## config.mk

```make
export PLATFORM = ihp-sg13g2
export DESIGN_NAME = stencil_window_gen
export DESIGN_NICKNAME = d
export VERILOG_FILES = /design/src/rtl/soda_pkg.sv /design/src/rtl/soda_line_buffer.sv /design/src/rtl/stencil_window_gen.sv
export SDC_FILE = /design/constraint.sdc
export NUM_CORES = 2
export LEC_CHECK = 0
export BUFFER_PORTS_ARGS = -buffer_cell sg13g2_buf_2
export CORE_MARGIN = 24
export CORE_UTILIZATION = 45
export CTS_CLUSTER_SIZE = 5
export DETAILED_ROUTE_END_ITERATION = 8
export GPL_TIMING_DRIVEN = 0
export SYNTH_ARGS = -nofsm -noshare
export SYNTH_HDL_FRONTEND = slang
export SYNTH_MEMORY_MAX_BITS = 65536
export SYNTH_SLANG_ARGS = --single-unit
```

## constraint.sdc

```tcl
create_clock -name clock -period 1.43 [get_ports clock]
set_input_delay 0.143 -clock clock [delete_from_list [all_inputs] [get_ports clock]]
set_output_delay 0.143 -clock clock [all_outputs]
set_load 0.02 [all_outputs]
```

## src/rtl/soda_pkg.sv

```systemverilog
// Shared types and sizing helpers for the SODA stencil front end.
package soda_pkg;

  localparam int unsigned BW_DFLT = 32;
  localparam int unsigned ST_DFLT = 4;

  typedef logic [BW_DFLT-1:0] elem_t;
  typedef elem_t [ST_DFLT-1:0] beat_t;

  function automatic int unsigned win_cols(input int unsigned st, input int unsigned k);
    return st + k - 1;
  endfunction

  function automatic int unsigned beats_per_row(input int unsigned col, input int unsigned st);
    return col / st;
  endfunction

  function automatic int unsigned cnt_width(input int unsigned n);
    return (n > 1) ? $clog2(n) : 1;
  endfunction

endpackage

```

## src/rtl/soda_line_buffer.sv

```systemverilog
// One row of beats; read and write share the address so a fire shifts the entry down a row.
module soda_line_buffer #(
  parameter int unsigned DEPTH = 16,
  parameter int unsigned WIDTH = 128,
  parameter int unsigned AW    = 4
) (
  input  logic             clock,
  input  logic             we,
  input  logic [AW-1:0]    addr,
  input  logic [WIDTH-1:0] wdata,
  output logic [WIDTH-1:0] rdata
);

  logic [WIDTH-1:0] mem_q [DEPTH];

  always_ff @(posedge clock) begin
    if (we) mem_q[addr] <= wdata;
  end

  assign rdata = mem_q[addr];

endmodule

```

## src/rtl/stencil_window_gen.sv

```systemverilog
// Streaming K x (ST+K-1) window generator with backpressure, lane masks and end-of-frame flag.
module stencil_window_gen
  import soda_pkg::*;
#(
  parameter int unsigned BW  = 32,
  parameter int unsigned ST  = 4,
  parameter int unsigned K   = 3,
  parameter int unsigned ROW = 64,
  parameter int unsigned COL = 64
) (
  input  logic                       clock,
  input  logic                       reset,
  input  logic                       io_in_valid,
  output logic                       io_in_ready,
  input  logic [ST*BW-1:0]           io_in_matrix,
  output logic                       io_out_valid,
  input  logic                       io_out_ready,
  output logic [K*(ST+K-1)*BW-1:0]   io_out_window,
  output logic [ST-1:0]              io_out_mask,
  output logic                       io_out_last
);

  localparam int unsigned BPR = beats_per_row(COL, ST);
  localparam int unsigned WC  = win_cols(ST, K);
  localparam int unsigned BAW = cnt_width(BPR);
  localparam int unsigned RAW = cnt_width(ROW);
  localparam int unsigned CW  = (K-1)*BW;
  localparam int unsigned RW  = WC*BW;
  localparam int unsigned WW  = K*RW;

  logic [BAW-1:0]   b_q, b_d;
  logic [RAW-1:0]   r_q, r_d;
  logic             valid_q, valid_d;
  logic [WW-1:0]    window_q, window_d;
  logic [ST-1:0]    mask_q, mask_d;
  logic             last_q, last_d;
  logic [CW-1:0]    carry_q [K];
  logic [CW-1:0]    carry_d [K];
  logic [ST*BW-1:0] rd [K-1];
  logic [ST*BW-1:0] rows [K];
  logic             in_fire;

  assign io_in_ready = !valid_q | io_out_ready;
  assign in_fire     = io_in_valid & io_in_ready;

  // Buffer g holds row r-1-g; the chain shifts one row older on every fire.
  for (genvar g = 0; g < K-1; g++) begin : g_lb
    soda_line_buffer #(
      .DEPTH (BPR),
      .WIDTH (ST*BW),
      .AW    (BAW)
    ) u_lb (
      .clock (clock),
      .we    (in_fire),
      .addr  (b_q),
      .wdata ((g == 0) ? io_in_matrix : rd[g-1]),
      .rdata (rd[g])
    );
  end

  always_comb begin
    rows[K-1] = io_in_matrix;
    for (int unsigned j = 0; j < K-1; j++) rows[j] = rd[K-2-j];
  end

  always_comb begin
    b_d      = b_q;
    r_d      = r_q;
    valid_d  = valid_q;
    window_d = window_q;
    mask_d   = mask_q;
    last_d   = last_q;
    for (int unsigned j = 0; j < K; j++) carry_d[j] = carry_q[j];

    if (in_fire) begin
      if (b_q == BAW'(BPR-1)) begin
        b_d = '0;
        r_d = (r_q == RAW'(ROW-1)) ? '0 : r_q + RAW'(1);
      end else begin
        b_d = b_q + BAW'(1);
      end
      for (int unsigned j = 0; j < K; j++) carry_d[j] = rows[j][CW-1:0];

      // Rows above K-1 only; earlier rows are consumed to fill the line buffers.
      valid_d = (r_q >= RAW'(K-1));
      if (valid_d) begin
        for (int unsigned j = 0; j < K; j++)
          window_d[(K-1-j)*RW +: RW] = {((b_q == '0) ? {CW{1'b0}} : carry_q[j]), rows[j]};
        mask_d = '1;
        if (b_q == '0) mask_d[ST-1 -: K-1] = '0;
        last_d = (r_q == RAW'(ROW-1)) && (b_q == BAW'(BPR-1));
      end
    end else if (io_out_ready) begin
      valid_d = 1'b0;
    end
  end

  always_ff @(posedge clock) begin
    if (reset) begin
      b_q      <= '0;
      r_q      <= '0;
      valid_q  <= 1'b0;
      window_q <= '0;
      mask_q   <= '0;
      last_q   <= 1'b0;
    end else begin
      b_q      <= b_d;
      r_q      <= r_d;
      valid_q  <= valid_d;
      window_q <= window_d;
      mask_q   <= mask_d;
      last_q   <= last_d;
    end
  end

  always_ff @(posedge clock) begin
    for (int unsigned j = 0; j < K; j++) carry_q[j] <= carry_d[j];
  end

  assign io_out_valid  = valid_q;
  assign io_out_window = window_q;
  assign io_out_mask   = mask_q;
  assign io_out_last   = last_q;

endmodule

```

**After elaboration in Yosys (flattened, before gate mapping)**

Memory sizes are Yosys's and may differ from the RTL's. A register that Yosys moved wholly into a read port is not among the register bits.
Cells that the tools add are included.

- Flip-flop bits (word level): 592
- RAM bits: 4288
- Word-level logic and storage cells: 37
- Memories: 3

Memories:

| memory | words | width | read ports | clocked after memory_dff | wr ports | RTL line | source |
|---|---|---|---|---|---|---|---|
| g_lb[0].u_lb.mem_q | 16 | 128 | 1 | 1 | 1 | soda_line_buffer.sv:14 | `logic [WIDTH-1:0] mem_q [DEPTH];` |
| g_lb[1].u_lb.mem_q | 16 | 128 | 1 | 1 | 1 | soda_line_buffer.sv:14 |  |
| carry_q | 3 | 64 | 3 | 0 | 3 | stencil_window_gen.sv:37 | `logic [CW-1:0] carry_q [K];` |

- $add $sub $neg: 2
- Order comparisons: 1
- Equality and inequality tests: 2
- Multiplexer cells: 15
- Bitwise logic cells: 2
- Reductions and logical operators: 6

Operators with widths:

| operator | number |
|---|---|
| $mux W192 | 1 |
| $mux W64 | 3 |
| $mux W4 | 5 |
| $add A6 B1 Y6 const B | 1 |
| $eq A6 B6 Y1 const B | 1 |
| $ge A6 B2 Y1 const B | 1 |
| $mux W6 | 1 |
| $add A4 B1 Y4 const B | 1 |
| $eq A4 B4 Y1 const B | 1 |
| $logic_not A4 Y1 | 1 |
| $mux W1 | 4 |
| $reduce_and A2 Y1 | 2 |
| $mux W2 | 1 |
| $reduce_bool A2 Y1 | 1 |
| $and A1 B1 Y1 | 1 |
| $logic_and A1 B1 Y1 | 1 |
| $logic_not A1 Y1 | 1 |
| $or A1 B1 Y1 | 1 |

**Depth between registers and ports, before layout**

- Depth after elaboration: 5
- Depth in mapped cells: 10
- Gate-level depth less buffers: 4

**By module**

Synthesis repeated with hierarchy kept, for this count alone.

- Cells, all modules: 14415
- Area, all modules: 410209.2 µm²

Modules (own cells, without submodules):

| module | instances | cells each | area an instance (µm²) | seq. area each (µm²) |
|---|---|---|---|---|
| soda_line_buffer | 2 | 5704 | 173309.1 | 100329.1 |
| stencil_window_gen | 1 | 3007 | 63591.1 | 38309.2 |

**Worst setup path before layout**

OpenSTA, ideal clock, no wires.

- Path kind: register to register
- From: reg (tool-made name)
- To: mem g_lb[1].u_lb.mem_q[10][127]
- Library setup time: 122 ps
- Arrival: 1186 ps
- Required time: 1308 ps
- Slack: 122 ps
- Cell stages (with the launch flop): 10
- Path buffers: 6
- Cells stage by stage: dfrbpq_1 buf_8 buf_16 buf_16 buf_16 mux4_1 mux4_1 buf_8 buf_16 mux2_1

RTL lines:

| what | RTL line |
|---|---|
| end, declared | soda_line_buffer.sv:14 |

==> results.toml <==
[timing]
rsz0062_at_grt = "yes"
final-setup-viol-count = 4727
drv_fanout = 11
timing.fmax_mhz = 463
min_period_over_period_pct = 151
hold_viol_final = 0
max_slew_margin_pct = 54.4
drv_slew = 0
finClkSkew_ps = 40.9
fin_hold_ws_ps = 240
min_period_ps = 2160
tightest_slew_ps = 1140
fin_ws_ps = -729

[final_layout]
layout-drive-gt1-share_pct = 18.1
area_growth_pct = 31.3
fin_nets = 22700
multiInputGateArea_um2 = 144000
fill_cells = 42500
regArea_um2 = 239000
final_core_util_pct = 59.3

[pwr]
intPower_mw = 371
finalPower_mw = 453
irDropWorstVdd_uv = 28800
seqPwrFrac_pct = 46.6
clkPwrFrac_pct = 42.4
p_sw_mw = 82.2
pwr-share-comb_pct = 11.0
p_leak_nw = 29400
switching_share_pct = 18.1
power_density_nw_per_um2 = 820

[synth]
yosys_register_bits = 4882
yosysTopAreaCell = "dfrbpq_1"
synth.top_cell.area_share_pct = 56.7
avgSynthCellArea_um2 = 30.2
netlist_instances = 14000
synth_area_um2 = 421000
seq_area_frac_synth_pct = 56.7
synthDistinctLibCells = 32
synth.area.top_cells = "dfrbpq_1 57%, mux2_1 19%, mux4_1 11%"
yosysWarnings = 2

[drt]
wire_per_inst_um = 52.5
viasPerCell = 6.22
vias = 141000
drt_iter0_drc = 8216
wirelength_mm = 1190
wl_metal3_mm = 564
metal2_length_mm = 579
first_pass_iters = 5
drcViolationCount = 0
dr_wl_metal4_mm = 45.0
ant_nets = 0

[setup_path]
cp.arrival_ps = 2650
end_kind = "register"
criticalPathCategory = "reg2reg"
worstPathRequired_ps = 1920
start_kind = "register"
crit_path_max_fanout = 8

[die]
die_w_mm = 1.02
num_io_pins = 715
taps = 0
die_h_mm = 1.02
core_um2 = 933000
num_rows = 255
start_util_pct = 45.2
dieArea_um2 = 1030000

[global_route]
antenna_found_initial = 55
grtUsageTotal_pct = 14.3
grt_pass1_vias = 148000
grt_max_degree = 17
grt_first_pass_wirelength_mm = 1570
gr-total-overflow = 0

[outcome]
violations = "fanout limit, setup timing"
status = "finished with violations"

[cts]
cts_buffers = 1302
clock_latency_ps = 630
clkTransAtPathRegs_ps = 20
cts-htree-levels = 8
ctsLongestPathBuffers = 5
cts.sinks = 4882
cts_tree = "built"
ctsRootBufferMaster = "buf_16"

[min_path]
hold_class = "in2reg"

[placement]
portBuffers = 584
gp_congestion = 0.498
dp_hpwl_mm = 923

[run]
cap_violations = 0
## critical path, stage by stage, from the launching register on
cell      delay (ps)
dfrbpq_2         220
buf_16           110
buf_8            160
buf_8            120
buf_4            140
mux4_1           130
mux4_1           460
buf_8            180
buf_4            140
nand2_1          250
a21oi_1          110
## power by group through the flow
stage                     Clock, mW  Sequential (mW)  Combinational [mW]
after global placement            0              212                41.5
after floorplan                   0              210                30.9
after detailed placement          0              213                44.1
after global routing            197              212                52.7
final                           192              211                49.9
after CTS                       191              211                47.1
## per-stage QoR
step / area, um2 / instances / setup TNS, ps / worst slack (ps)
4_1_cts: 545000 / 22400 / -2479020 / -740
3_3_place_gp: 462000 / 19400 / -1640400 / -904
3_5_place_dp: 471000 / 20700 / -5180080 / -2290
2_1_floorplan: 457000 / 18900 / 0 / 122
5_1_grt: 553000 / 22700 / -2696010 / -792
6_report: 553000 / 22700 / -1786660 / -729
## layout make-up
type,count,share of cell area (%)
Sequential cell,4882,43.2
Multi-Input combinational cell,7505,26.0
Clock buffer,1350,11.1
Buffer,1572,7.42
Tie cell,4882,6.40
Timing Repair Buffer,2462,5.89
Antenna cell,25,0.0246
Inverter,8,0.00984
## synth_stat cells
library cell	instances
a21o_1	1
a21oi_1	552
a221oi_1	1
and2_1	2
and2_2	1
and3_1	1
and4_1	2
buf_1	322
buf_16	417
buf_2	69
buf_4	134
buf_8	634
dfrbpq_1	4882
inv_1	6
inv_4	2
mux2_1	4385
mux4_1	1245
nand2_1	355
nand2b_1	581
nand3_1	312
nand3b_1	1
nand4_1	2
nor2_1	8
nor2_2	4
nor2b_1	37
nor2b_2	1
nor4_2	1
o21ai_1	6
or2_1	1
or3_1	3
tiehi	1
xnor2_1	3
## worst paths after layout
kind	to	depth (start not counted)	start	slack [ps]
setup reg to reg	io_out_window[244]	10	register	-730
hold reg to reg	io_out_window[550]	2	io_out_window[550]	300
setup / recovery	io_out_window[244]	10	register	-730
hold / removal	g_lb[0].u_lb.mem_q[15][51]	3	io_in_matrix[51]	240
## state kept, by name (all words and copies together) (netlist names), named ones only
name and cells:
b_q 4, carry_q 192, g_lb.u_lb.mem_q 4096, io_out_last 1, io_out_mask 2, io_out_valid 1, io_out_window 576, r_q 6
## repair_timing
item | CTS | global route
setup buffers | 94 | 234
gates resized for setup | 1264 | 626
hold endpoints to repair | 1689 | 1
hold buffers | 267 | 1
setup endpoints to repair | 4949 | 5016
pin swaps | 9 | 15
## cells by family after synthesis
family | count (synthesis) | synth area share (%)
multiplexers | 5630 | 30.1
buffers and inverters | 1584 | 9.21
AND/OR/NAND/NOR | 1312 | 2.68
other | 1 | 0.00172
XOR/XNOR | 3 | 0.0103
AO/OA/AOI/OAI | 560 | 1.21
flip-flops | 4882 | 56.7
## layer usage
| layer | vias up | part of all wire (%) | global-route usage, % |
|---|---|---|---|
| Metal1 | 69100 | - | - |
| Metal2 | 69000 | 49 | 31.8 |
| Metal3 | 2959 | 47 | 25.0 |
| Metal4 | 104 | 3.8 | 1.01 |
| Metal5 | - | 0.35 | 0.152 |
## cell usage in the layout, fill, tap and decap left out, drive strengths merged
cell type / instances
dlygate4sd2: 1
a221oi: 1
nand3: 312
nor4: 1
nand3b: 1
tiehi: 4882
inv: 8
o21ai: 6
and2: 3
nor2b: 38
nand4: 2
nor2: 12
or2: 1
and4: 2
nand2: 355
nand2b: 581
mux4: 1245
a21o: 1
a21oi: 552
or3: 3
xnor2: 3
dfrbpq: 4882
mux2: 4385
antennanp: 25
buf: 5116
dlygate4sd3: 267
and3: 1
Note: power is estimated with default switching activity, not from simulation.
